==> config.mk <==
export PLATFORM = ihp-sg13g2
export DESIGN_NAME = uart_tx_arbiter
export DESIGN_NICKNAME = d
export VERILOG_FILES = /design/src/rtl/uart_tx_arbiter.sv
export SDC_FILE = /design/constraint.sdc
export NUM_CORES = 1
export LEC_CHECK = 0
export BUFFER_PORTS_ARGS = -buffer_cell sg13g2_buf_2
export CORE_ASPECT_RATIO = 1.5
export CORE_MARGIN = 20
export CORE_UTILIZATION = 40
export DETAILED_ROUTE_END_ITERATION = 10
export GPL_TIMING_DRIVEN = 0
export PLACE_DENSITY_LB_ADDON = 0.2
export SYNTH_ARGS = -nofsm -noshare
export SYNTH_HDL_FRONTEND = slang
export SYNTH_SLANG_ARGS = --single-unit
export TNS_END_PERCENT = 5
==> constraint.sdc <==
create_clock -name i_clock -period 1.3 [get_ports i_clock]
set_input_delay 0.13 -clock i_clock [delete_from_list [all_inputs] [get_ports i_clock]]
set_output_delay 0.13 -clock i_clock [all_outputs]
set_load 0.01 [all_outputs]
==> src/rtl/uart_tx_arbiter.sv <==
// uart_tx_arbiter
// Shares one UART transmitter between NUM_REQ byte-stream requesters.
// Whole frames are granted round-robin: the owner keeps the grant until the
// byte tagged i_last has been sent, or until the watchdog forces a release.
//
// Handshake: a requester holds i_req[k] high with a byte on i_data[k]/i_last[k];
// the byte is consumed in the cycle o_ack[k] pulses, exactly once per byte.
// After o_ack the requester presents its next byte or drops i_req by the next
// cycle. i_data/i_last are only sampled when the ack is issued.
// Towards the UART, o_tx_start is held high with o_data_tx stable until a
// rising edge of i_tx_done reports the word as sent.
module uart_tx_arbiter #(
    parameter int NUM_REQ            = 2,
    parameter int OUTPUT_WORD_LENGTH = 8,
    parameter int TX_TIMEOUT         = 4096,
    parameter int TIMEOUT_LENGTH     = 13
) (
    input  logic                                  i_clock,
    input  logic                                  i_reset,
    input  logic [NUM_REQ-1:0]                    i_req,
    input  logic [NUM_REQ*OUTPUT_WORD_LENGTH-1:0] i_data,
    input  logic [NUM_REQ-1:0]                    i_last,
    output logic [NUM_REQ-1:0]                    o_ack,
    output logic [NUM_REQ-1:0]                    o_grant,
    input  logic                                  i_tx_done,
    output logic                                  o_tx_start,
    output logic [OUTPUT_WORD_LENGTH-1:0]         o_data_tx,
    output logic                                  o_timeout,
    output logic [2:0]                            o_state
);

    localparam int PTR_W = (NUM_REQ > 1) ? $clog2(NUM_REQ) : 1;
    localparam logic [TIMEOUT_LENGTH-1:0] TMO_LAST = TIMEOUT_LENGTH'(TX_TIMEOUT - 1);

    typedef enum logic [2:0] {
        ST_IDLE = 3'b001,
        ST_SEND = 3'b010,
        ST_HOLD = 3'b100
    } state_e;

    state_e                          state_q, state_d;
    logic [NUM_REQ-1:0]              grant_q, grant_d;
    logic [NUM_REQ-1:0]              ack_q, ack_d;
    logic [OUTPUT_WORD_LENGTH-1:0]   data_q, data_d;
    logic                            last_q, last_d;
    logic                            done_q;
    logic [TIMEOUT_LENGTH-1:0]       tmo_cnt_q, tmo_cnt_d;
    logic [PTR_W-1:0]                rr_ptr_q, rr_ptr_d;
    logic [PTR_W-1:0]                owner_q, owner_d;
    logic                            timeout_q, timeout_d;

    logic                            done_edge;
    logic                            win_found;
    logic [PTR_W-1:0]                win_idx;
    logic [PTR_W-1:0]                sel_idx;
    logic [NUM_REQ-1:0]              sel_onehot;
    logic [OUTPUT_WORD_LENGTH-1:0]   sel_data;
    logic                            sel_last;
    logic                            owner_req;

    // A word counts as sent only on a fresh rising edge of the UART done flag.
    assign done_edge = i_tx_done & ~done_q;

    // Round-robin search starting just after the last served requester.
    always_comb begin
        win_found = 1'b0;
        win_idx   = '0;
        for (int i = 1; i <= NUM_REQ; i++) begin
            for (int k = 0; k < NUM_REQ; k++) begin
                if (!win_found && i_req[k] && (k == (int'(rr_ptr_q) + i) % NUM_REQ)) begin
                    win_found = 1'b1;
                    win_idx   = PTR_W'(k);
                end
            end
        end
    end

    // Pick the byte source: the arbitration winner in IDLE, the owner otherwise.
    always_comb begin
        sel_idx    = (state_q == ST_IDLE) ? win_idx : owner_q;
        sel_onehot = '0;
        sel_data   = '0;
        sel_last   = 1'b0;
        owner_req  = 1'b0;
        for (int k = 0; k < NUM_REQ; k++) begin
            if (PTR_W'(k) == sel_idx) begin
                sel_onehot[k] = 1'b1;
                sel_data      = i_data[k*OUTPUT_WORD_LENGTH +: OUTPUT_WORD_LENGTH];
                sel_last      = i_last[k];
            end
            if (PTR_W'(k) == owner_q) begin
                owner_req = i_req[k];
            end
        end
    end

    // Next-state and registered-output logic of the grant FSM.
    always_comb begin
        state_d   = state_q;
        grant_d   = grant_q;
        ack_d     = '0;
        data_d    = data_q;
        last_d    = last_q;
        tmo_cnt_d = tmo_cnt_q;
        rr_ptr_d  = rr_ptr_q;
        owner_d   = owner_q;
        timeout_d = 1'b0;
        case (state_q)
            ST_IDLE: begin
                grant_d = '0;
                if (win_found) begin
                    state_d   = ST_SEND;
                    grant_d   = sel_onehot;
                    ack_d     = sel_onehot;
                    data_d    = sel_data;
                    last_d    = sel_last;
                    tmo_cnt_d = '0;
                    owner_d   = win_idx;
                end
            end
            ST_SEND: begin
                tmo_cnt_d = tmo_cnt_q + TIMEOUT_LENGTH'(1);
                if (done_edge) begin
                    if (last_q) begin
                        state_d  = ST_IDLE;
                        grant_d  = '0;
                        rr_ptr_d = owner_q;
                    end else begin
                        state_d   = ST_HOLD;
                        tmo_cnt_d = '0;
                    end
                end else if (tmo_cnt_q == TMO_LAST) begin
                    // UART never reported completion: give the transmitter back.
                    state_d   = ST_IDLE;
                    grant_d   = '0;
                    rr_ptr_d  = owner_q;
                    timeout_d = 1'b1;
                end
            end
            ST_HOLD: begin
                tmo_cnt_d = tmo_cnt_q + TIMEOUT_LENGTH'(1);
                if (owner_req) begin
                    state_d   = ST_SEND;
                    ack_d     = sel_onehot;
                    data_d    = sel_data;
                    last_d    = sel_last;
                    tmo_cnt_d = '0;
                end else if (tmo_cnt_q == TMO_LAST) begin
                    // Owner stopped mid-frame: release so others are not starved.
                    state_d   = ST_IDLE;
                    grant_d   = '0;
                    rr_ptr_d  = owner_q;
                    timeout_d = 1'b1;
                end
            end
            default: begin
                state_d = ST_IDLE;
                grant_d = '0;
            end
        endcase
    end

    // State and output registers; reset aborts any frame in flight.
    always_ff @(posedge i_clock or negedge i_reset) begin
        if (!i_reset) begin
            state_q   <= ST_IDLE;
            grant_q   <= '0;
            ack_q     <= '0;
            data_q    <= '0;
            last_q    <= 1'b0;
            done_q    <= 1'b0;
            tmo_cnt_q <= '0;
            rr_ptr_q  <= PTR_W'(NUM_REQ - 1);
            owner_q   <= '0;
            timeout_q <= 1'b0;
        end else begin
            state_q   <= state_d;
            grant_q   <= grant_d;
            ack_q     <= ack_d;
            data_q    <= data_d;
            last_q    <= last_d;
            done_q    <= i_tx_done;
            tmo_cnt_q <= tmo_cnt_d;
            rr_ptr_q  <= rr_ptr_d;
            owner_q   <= owner_d;
            timeout_q <= timeout_d;
        end
    end

    assign o_tx_start = (state_q == ST_SEND);
    assign o_grant    = grant_q;
    assign o_ack      = ack_q;
    assign o_data_tx  = data_q;
    assign o_timeout  = timeout_q;
    assign o_state    = state_q;

endmodule
---- After elaboration in Yosys (flattened, before gate mapping) ----
Index checks and enable logic that the tools add are counted.
operators by class
  bitwise operators ....................... 4
  reduce and logical (&&, ||, !) cells .... 20
  multiplexer cells ....................... 47
  add/sub/neg operators ................... 3
  equality and inequality tests ........... 10
operators by type and width
  cell                                             count
  logical NOT 32 bit                               2
  two-way mux 13 bit                               4
  case mux 13 bit (3 select lines)                 1
  two-way mux 8 bit                                3
  two-way mux 1 bit                                21
  case mux 8 bit (2 select lines)                  1
  two-way mux 3 bit                                5
  adder 13 x 1 -> 13 bit, second input constant    1
  == test 13 x 12 -> 1 bit, second input constant  1
  two-way mux 2 bit                                6
  case mux 3 bit (3 select lines)                  1
  logical AND 1 bit                                7
  != test 2 bit, second input constant             3
  case mux 1 bit (2 select lines)                  3
  case mux 2 bit (3 select lines)                  1
  AND reduction 2 bit                              3
  AND reduction 3 bit                              2
  == test 2 bit, first input constant              2
  case mux 2 bit (2 select lines)                  1
  nonzero test 2 bit                               2
  == test 3 x 1 -> 1 bit, second input constant    1
  == test 3 x 2 -> 1 bit, second input constant    1
  == test 3 bit, second input constant             1
  logical NOT 1 bit                                3
  6 further kinds                                  8
word-level totals
  register bits ........................... 33
  output and inout bits ................... 17
  logic and storage cells ................. 94

---- Logic depth before layout (Yosys ltp) ----
Gate-level depths: netlist of run 1.
  word-level depth ........................ 21
  mapped depth ............................ 8
  depth with buffers taken out ............ 5

---- Worst setup path before layout of run 1 ----
No wires, ideal clock.
  path type ............................... reg2reg
  from .................................... register state_q[1] (netlist: o_state[1])
  to ...................................... register tmo_cnt_q[8]
  data required time ...................... 1183 ps
  period minus slack after synthesis ...... 1023 ps
  cell stages (with the launch flop) ...... 7
  library setup time ...................... 117 ps
  data arrival time ....................... 906 ps
  path slack .............................. 277 ps
  path through ............................ dfrbpq_1 > nand3b_1 > a21o_1 > buf_4 > and2_1 > nor4_2 > a21o_1
between the ends
  longest elaborated chain between the ends .. 3
  elaborated cells between the ends (all ways) .. 7
  classes of those cells .................. eq/ne (4); mux (1); reduce/logical (2)
RTL lines
  element                                                               line  text
  start: declaration                                                    41    state_e state_q, state_d;
  start signal: assignment                                              177   state_q <= state_d;
  == test 3 x 1 -> 1 bit (tied with other cells)                        108   case (state_q)
  != test 2 bit (no source line) or nonzero test 3 bit (tied branches)  -
  AND reduction 2 bit (no source line)                                  -
  end signal: assignment                                                183   tmo_cnt_q <= tmo_cnt_d;
  end: declaration                                                      47    logic [TIMEOUT_LENGTH-1:0] tmo_cnt_q, tmo_cnt_d;
Several ways; a longest one is shown, not always the timed one.
A chain may end at the register's enable or synchronous reset.

---- Worst setup path after layout of run 1 ----
  from .................................... register state_q[0] (netlist: o_state[0])
  to ...................................... register data_q[6] (netlist: o_data_tx[6])
between the ends
  longest elaborated chain between the ends .. 5
  elaborated cells between the ends (all ways) .. 11
  classes of those cells .................. eq/ne (4); mux (5); reduce/logical (2)
RTL lines
  element                               line      text
  == test 3 x 1 -> 1 bit                80, 108
  two-way mux 1 bit                     80        sel_idx = (state_q == ST_IDLE) ? win_idx : owner_q;
  two-way mux 8 bit                     86        if (PTR_W'(k) == sel_idx) begin
  two-way mux 8 bit (on tied branches)  142, 111
  case mux 8 bit (2 select lines)       108
  end signal: assignment                180       data_q <= data_d;
  end: declaration                      44        logic [OUTPUT_WORD_LENGTH-1:0] data_q, data_d;
Several ways; a longest one is shown, not always the timed one. The select of a mux whose other input is x is not followed.

==> results of run 1 <==
## timing repair
action,CTS,global route
setup endpoints to repair,24,24
setup buffers,8,3
gates resized for setup,11,10
hold buffers,1,0
hold endpoints to repair,1,0
cloned,0,0
pin swaps,4,4
## sequential cells by signal (all words and copies together) (netlist names), 2 cells and up
name	cells
o_data_tx	8
tmo_cnt_q	13
o_state	3
o_ack	2
o_grant	2
## cell families after synthesis
group / Yosys count
multiplexers: 19
buffers and inverters: 20
flip-flops: 33
AND/OR/NAND/NOR: 54
XOR/XNOR: 3
AO/OA/AOI/OAI: 40
## final timing paths
check	from	end	slack [ns]	depth (start not counted)
worst max-delay path	o_state[0]	o_data_tx[6]	0.07	10
worst min-delay path	i_req[0]	owner_q	0.18	3
worst max register to register	o_state[0]	o_data_tx[6]	0.07	10
worst min register to register	o_grant[0]	o_grant[0]	0.31	2
max in group asynchronous	i_reset	o_data_tx[1]	0.49	4
min in group asynchronous	i_reset	o_state[0]	0.25	2
## placed cells by master, fill, tap and decap left out, types with 5 or more instances in the layout
cell      instances
buf_2            40
dfrbpq_1         30
inv_1            20
mux2_1           19
buf_4            17
o21ai_1          16
buf_1            13
a21oi_1          11
nand2_1          10
nor2_1            8
a21o_1            7
nand4_1           5
## routing by layer
layer | global-route usage [%] | share of wire [%] | vias to the layer above
Metal1 | - | - | 767
Metal2 | 14.8 | 58 | 676
Metal3 | 7.89 | 41 | 14
Metal4 | 0 | 1.4 | 0
Metal5 | 0 | 0 | -
## power breakdown
part           total (mW)  internal (mW)  switching, mW
combinational        1.25          0.694          0.555
sequential           1.89           1.76          0.134
clock               0.525          0.269          0.255
## stage by stage
| stage | power, mW | instance area [um^2] |
|---|---|---|
| 6_report | 3.67 | 3890 |
| 5_1_grt | 3.85 | 3890 |
| 4_1_cts | 3.68 | 3850 |
| 3_5_place_dp | 3.09 | 3560 |
| 3_3_place_gp | 3.01 | 3480 |
| 2_1_floorplan | 2.68 | 3130 |
## critical path: stages (launching register included)
cell and delay (ns):
dfrbpq_2 0.20, buf_8 0.09, nand3b_1 0.05, buf_1 0.08, buf_1 0.08, nand2b_2 0.11, inv_1 0.04, nor2_1 0.07
buf_4 0.11, buf_4 0.13, mux2_1 0.17
## layout make-up
class                      count  area (um^2)
inverter                      13         70.8
clock inverter                 7         38.1
fill                         408         3460
clock buffer                   9          131
timing repair buffer          60          588
buffer                         6         96.2
sequential                    33         1620
multi-input combinational    116         1340
==> results.toml, run 1 <==
[grt]
overflow = 0
track_usage_pct = 5.44
grt_max_degree = 9
grt_pass1_wl_um = 9700
grt_pass1_vias = 1475
antenna_found_initial = 0

[routing]
drtIter0Drc = 70
avgViaCountPerCell = 5.97
drt-pass1-iter-count = 4
wl_metal2_um = 3650
dr_wl_metal3_um = 2560
detail-route-antenna-nets = 0
routed_wl_um = 6300
post-route-drc-count = 0
dr_wl_metal4_um = 91
drt-wirelength-per-cell_um = 25.8
vias = 1457

[timing]
max_freq_mhz = 812
fin_crit_ns = 1.23
drv_fanout = 0
rsz0062_at_grt = "true"
clock_skew_ns = 0.00401
min_period_over_period_pct = 94.7
setup_violations = 0
final.setup.tns_ns = 0
fin_hold_ws_ns = 0.178
hold_viol_final = 0
worst_pin_slew_ns = 0.229
setup_slack_ns = 0.0691
drv_slew = 0
relSlewSlack_pct = 90.9

[placement]
port_buffers = 39
gp_congestion = 0.498
dp_worst_setup_slack_ns = -0.314
dp.cells = 219
dp_hpwl_um = 4830

[floorplan]
dieHeight_um = 148
ios = 40
core-area_um2 = 7350
nWellTaps = 0
die_x_um = 112
start_util_pct = 42.5
rows = 27
die_area_um2 = 16600

[setup_path]
path_max_fanout = 8
worstPathArrival_ns = 1.34
cp-end-kind = "flop"
cp-start-kind = "flop"
crit_type = "flop to flop"
crit_required_ns = 1.41

[logic_synthesis]
synth-simple-area-share_pct = 16.9
synth_cell_types = 29
synth_comb_area_leader = "simple AND/OR/NAND/NOR gates"
synth_flop_cell = "dfrbpq_1"
synth_compound_area_share_pct = 12.8
ys_ff_latch = 33
ys_seq_area_share_pct = 51.7
syn_area_per_cell_um2 = 18.5
synthTopCellsByCount = "dfrbpq_1, mux2_1, o21ai_1"
synth.most_common_cell = "dfrbpq_1"
yosys.area_share.xor_xnor_pct = 1.39
synth_top_area_cell = "dfrbpq_1"
yosysTopAreaCellShare_pct = 51.7
synth.area.mux_share_pct = 11.0
yosysWarningCount = 1
synthCells = 169
syn_nets = 192
syn_area_um2 = 3130
yosys-top-cells-area = "dfrbpq_1, mux2_1, o21ai_1"

[clocking]
cts.root.buffer_cell = "buf_4"
cts.sinks = 33
cts_tree = "built"
cts_max_path_buffers = 2
numCtsBuffers = 9
clk_latency_ns = 0.23
cts_htree_levels = 3
clk_pin_slew_ns = 0.04

[cells_and_area]
antennaDiodeCount = 0
final_cells = 244
final_nets = 262
drive_gt1_share_pct = 29.9
areaGrowthSynthToFinish_pct = 24.4
fin_util_pct = 52.9

[power_and_ir_drop]
cellPowerDensity_nw_per_um2 = 943
ir_drop_uv = 4130
p_leak_nw = 241

[run]
maxCapViolCount = 0

[min_path]
hold_class = "input pin to flop"

[outcome]
outcome = "complete, no violations"
Power figures use the tool's default switching activity.
==> run 2, diff against run 1 <==
==> constraint.sdc (replaced) <==
create_clock -name i_clock -period 1.5 [get_ports i_clock]
set_input_delay 0.15 -clock i_clock [delete_from_list [all_inputs] [get_ports i_clock]]
set_output_delay 0.15 -clock i_clock [all_outputs]
set_load 0.01 [all_outputs]
==> results.toml, run 2 (synthesis gave the netlist of run 1 again) <==
[floorplan]
rows = 27
core-area_um2 = 7350
start_util_pct = 42.5
dieHeight_um = 148
die_x_um = 112
nWellTaps = 0
die_area_um2 = 16600
ios = 40

[grt]
grt_pass1_vias = 1438
grt_max_degree = 9
grt_pass1_wl_um = 9450
overflow = 0
antenna_found_initial = 0
track_usage_pct = 5.32

[routing]
vias = 1443
routed_wl_um = 6190
drt-pass1-iter-count = 4
post-route-drc-count = 0
drtIter0Drc = 66
drt-wirelength-per-cell_um = 26.1
detail-route-antenna-nets = 0
avgViaCountPerCell = 6.09

[setup_path]
crit_type = "flop to flop"
cp-start-kind = "flop"
path_max_fanout = 8
worstPathArrival_ns = 1.47
crit_required_ns = 1.59
cp-end-kind = "flop"

[clocking]
clk_pin_slew_ns = 0.04
clk_latency_ns = 0.22
cts_tree = "built"
cts.root.buffer_cell = "buf_4"
cts.sinks = 33
hold_buffers = 0
cts_htree_levels = 3
cts_max_path_buffers = 2
numCtsBuffers = 9

[run]
maxCapViolCount = 0

[cells_and_area]
final_cells = 237
antennaDiodeCount = 0
fin_util_pct = 51.1
final_nets = 255
largest_register = "tmo_cnt_q"
multi_input_area_um2 = 1320
areaGrowthSynthToFinish_pct = 20.1
ff_latch_area_um2 = 1620
final_cell_mix = "buf_2, dfrbpq_1, inv_1, mux2_1, o21ai_1"
largest_reg_flops = 13
fillers = 422
mostFrequentLayoutCell = "buf_2"
drive_gt1_share_pct = 27.0

[power_and_ir_drop]
power_switching_uw = 801
p_sw_share_pct = 25.6
power_mw = 3.12
pwr-share-seq_pct = 52.2
cellPowerDensity_nw_per_um2 = 832
ir_drop_uv = 3140
intPower_mw = 2.32
power.share.clock_pct = 14.4
power_frac_comb_pct = 33.4
p_leak_nw = 246

[timing]
worst_pin_slew_ns = 0.292
min_period_over_period_pct = 92.4
setup_violations = 0
hold_viol_final = 0
drv_slew = 0
fin_crit_ns = 1.39
rsz0062_at_grt = "true"
clock_skew_ns = 0.00313
relSlewSlack_pct = 88.4
max_freq_mhz = 721
final.setup.tns_ns = 0
drv_fanout = 0

[min_path]
hold_class = "input pin to flop"

[placement]
dp.cells = 219
port_buffers = 39
gp_congestion = 0.498
dp_hpwl_um = 4830

[outcome]
outcome = "complete, no violations"
-- run 2: cell count changes in the layout (fill, tap and decap cells not counted), moves of 2 or more --
cell      previous run  this run
dfrbpq_2             3         0
buf_2               40        42
buf_1               13         9
buf_4               17        15
buf_8                4         2
dfrbpq_1            30        33
-- run 2: final timing paths --
| path | start | endpoint | slack [ns] | depth (start not counted) |
|---|---|---|---|---|
| setup / recovery | o_state[0] | tmo_cnt_q[10] | 0.11 | 11 |
| hold / removal | i_tx_done | done_q | 0.03 | 1 |
| setup reg to reg | o_state[0] | tmo_cnt_q[10] | 0.11 | 11 |
| hold reg to reg | o_grant[0] | o_grant[0] | 0.31 | 2 |
| max in group asynchronous | i_reset | o_data_tx[5] | 0.67 | 4 |
| min in group asynchronous | i_reset | o_state[0] | 0.27 | 2 |
-- run 2: power groups by stage --
stage          combinational, mW  sequential (mW)  clock [mW]
3_3_place_gp               0.973             1.64           0
4_1_cts                     1.05             1.63       0.462
2_1_floorplan              0.666             1.65           0
3_5_place_dp                1.03             1.64           0
6_report                    1.04             1.63       0.449
5_1_grt                     1.14             1.65       0.496
-- run 2: cell type report --
class | count | area share [%]
Sequential cell | 33 | 43.0
Multi-Input combinational cell | 116 | 35.1
Timing Repair Buffer | 52 | 12.3
Clock buffer | 9 | 3.48
Buffer | 7 | 3.19
Inverter | 13 | 1.88
Clock inverter | 7 | 1.01
-- run 2: timing repair --
action	CTS	global route
endpoints found under the setup margin	11	13
pin swaps	0	1
setup buffers	0	2
endpoints found under the hold margin	0	0
gates resized for setup	3	2
-- run 2: per-layer routing --
layer,vias up,track usage (%),wire (um)
Metal5,-,0,0
Metal4,0,0,120
Metal3,24,7.78,2580
Metal2,669,14.3,3490
Metal1,750,-,-
-- run 2: stage by stage --
step	instance area, um^2	setup WS (ns)	hold slack [ns]
after floorplan	3130	0.477	0.182
final	3760	0.114	0.0281
after global routing	3760	-0.00545	0.00402
after global placement	3480	0.335	0.255
after CTS	3730	0.0405	0.0154
after detailed placement	3560	-0.114	0.257
-- run 2: worst max-delay path: stages (launching register included) --
cell,delay [ns]
dfrbpq_1,0.19
buf_8,0.07
buf_2,0.11
nand3b_1,0.13
or2_1,0.13
buf_4,0.07
buf_2,0.12
nand2_2,0.06
buf_8,0.08
buf_4,0.11
nand4_1,0.11
o21ai_1,0.06
==> run 3, diff against run 2 <==
--- a/config.mk
+++ b/config.mk
@@ -6,7 +6,7 @@
 export NUM_CORES = 1
 export LEC_CHECK = 0
 export BUFFER_PORTS_ARGS = -buffer_cell sg13g2_buf_2
-export CORE_ASPECT_RATIO = 1.5
+export CORE_ASPECT_RATIO = 0.9
 export CORE_MARGIN = 20
 export CORE_UTILIZATION = 40
 export DETAILED_ROUTE_END_ITERATION = 10
==> constraint.sdc (replaced) <==
create_clock -name i_clock -period 1.7 [get_ports i_clock]
set_input_delay 0.17 -clock i_clock [delete_from_list [all_inputs] [get_ports i_clock]]
set_output_delay 0.17 -clock i_clock [all_outputs]
set_load 0.01 [all_outputs]
==> results.toml, run 3 (synthesis gave the netlist of run 1 again) <==
[outcome]
outcome = "complete, no violations"

[setup_path]
rr_endpoint = "tmo_cnt_q[2]"
worstPathArrival_ns = 1.69
crit_type = "flop to flop"
cp-end-kind = "flop"
path_max_fanout = 8
critical_path.reg2reg.startpoint = "o_state[0]"
cp-start-kind = "flop"
endpoint = "tmo_cnt_q[2]"
crit_required_ns = 1.78
r2r_slack_ns = 0.09
critPathSlowestCell = "dfrbpq_1"
max_stage_delay_ns = 0.19
rr_worst_depth = 11
crit_chain = "buf_8 > buf_1 > nand3b_1 > or2_1 > buf_4 > buf_1 > nand2_2 > buf_8 > buf_2 > nand4_1 > o21ai_1"
startpoint = "o_state[0]"

[floorplan]
die_area_um2 = 16500
nWellTaps = 0
dieHeight_um = 124
start_util_pct = 42.5
core-area_um2 = 7350
ios = 40
die_x_um = 133
rows = 21

[grt]
grt_pass1_wl_um = 9540
antenna_found_initial = 0
grt_max_degree = 9
grt_pass1_vias = 1485
overflow = 0
track_usage_pct = 5.33

[cells_and_area]
fillers = 446
final_cell_mix = "buf_2, dfrbpq_1, inv_1, mux2_1, o21ai_1"
largest_reg_flops = 13
final_cells = 237
areaGrowthSynthToFinish_pct = 19.8
largest_register = "tmo_cnt_q"
mostFrequentLayoutCell = "buf_2"
final_nets = 255
drive_gt1_share_pct = 25.7
antennaDiodeCount = 0

[routing]
dr_wl_metal3_um = 2440
detail-route-antenna-nets = 0
post-route-drc-count = 0
drt-pass1-iter-count = 4
avgViaCountPerCell = 6.01
drtIter0Drc = 98
dr_wl_metal4_um = 89
drt-wirelength-per-cell_um = 25.6
routed_wl_um = 6070
wl_metal2_um = 3540
vias = 1424

[min_path]
hold_class = "input pin to flop"
worstHoldStart = "i_tx_done"
holdPathStages = 1

[power_and_ir_drop]
p_leak_nw = 242
cellPowerDensity_nw_per_um2 = 734
power_mw = 2.75
ir_drop_uv = 5400

[timing]
fin_crit_ns = 1.61
drv_fanout = 0
drv_slew = 0
max_freq_mhz = 622
setup_violations = 0
worst_pin_slew_ns = 0.307
clock_skew_ns = 0.00788
hold_viol_final = 0
relSlewSlack_pct = 87.8
min_period_over_period_pct = 94.5

[clocking]
clk_latency_ns = 0.23
cts_htree_levels = 3
numCtsBuffers = 9
cts_tree = "built"
cts.root.buffer_cell = "buf_4"
cts_max_path_buffers = 2
clk_pin_slew_ns = 0.05
cts.sinks = 33

[placement]
gp_congestion = 0.489
dp_hpwl_um = 4620
port_buffers = 39
dp.cells = 219

[run]
maxCapViolCount = 0
-- run 3: cell type report --
cell class	count	area (um^2)	share of cell area, %
flip-flops and latches	33	1620	43.2
multi-input cells	116	1320	35.2
repair buffers	52	450	12.0
clock buffers	9	131	3.49
plain buffers	7	120	3.20
inverters	13	70.8	1.89
clock inverters	7	38.1	1.02
-- run 3: per-stage QoR --
stage                     hold WS [ns]  setup slack, ns  utilization [%]  cell area [um^2]  setup TNS [ns]
after floorplan                  0.202            0.677                -              3130               0
after global placement           0.276            0.525             47.3              3480               0
after detailed placement         0.278           0.0388             48.4              3560               0
after CTS                       0.0307           0.0201             50.7              3730               0
after global routing            0.0121         -0.00950             50.9              3740        -0.00950
final                           0.0404           0.0933             50.9              3740               0
-- run 3: power breakdown --
part	internal (mW)	total, mW	switching [mW]
clock network	0.206	0.408	0.202
logic	0.492	0.899	0.407
registers	1.34	1.44	0.100
-- run 3: repair_timing --
action	4_1_cts	5_1_grt
setup endpoints to repair	0	6
setup buffers	0	2
gates resized for setup	0	1
hold buffers	0	0
-- run 3: worst min path at each step --
stage          slack, ns  endpoint
5_1_grt             0.01    done_q
6_report            0.04    done_q
3_3_place_gp        0.28    done_q
3_5_place_dp        0.28    done_q
4_1_cts             0.03    done_q
2_1_floorplan       0.20    done_q
-- run 3: worst max-delay path: cells and delay by family (launching register included) --
family | cells | cell delay [ns]
AND/OR/NAND/NOR | 4 | 0.53
AO/OA/AOI/OAI | 1 | 0.08
buffers and inverters | 6 | 0.68
flip-flops | 1 | 0.19
-- run 3: metal layers --
layer   part of all wire, %  GRT usage [%]  up-vias
Metal3                   40           8.36       27
Metal1                    -              -      755
Metal5                    0              0        -
Metal4                  1.5              0        0
Metal2                   58           13.6      642
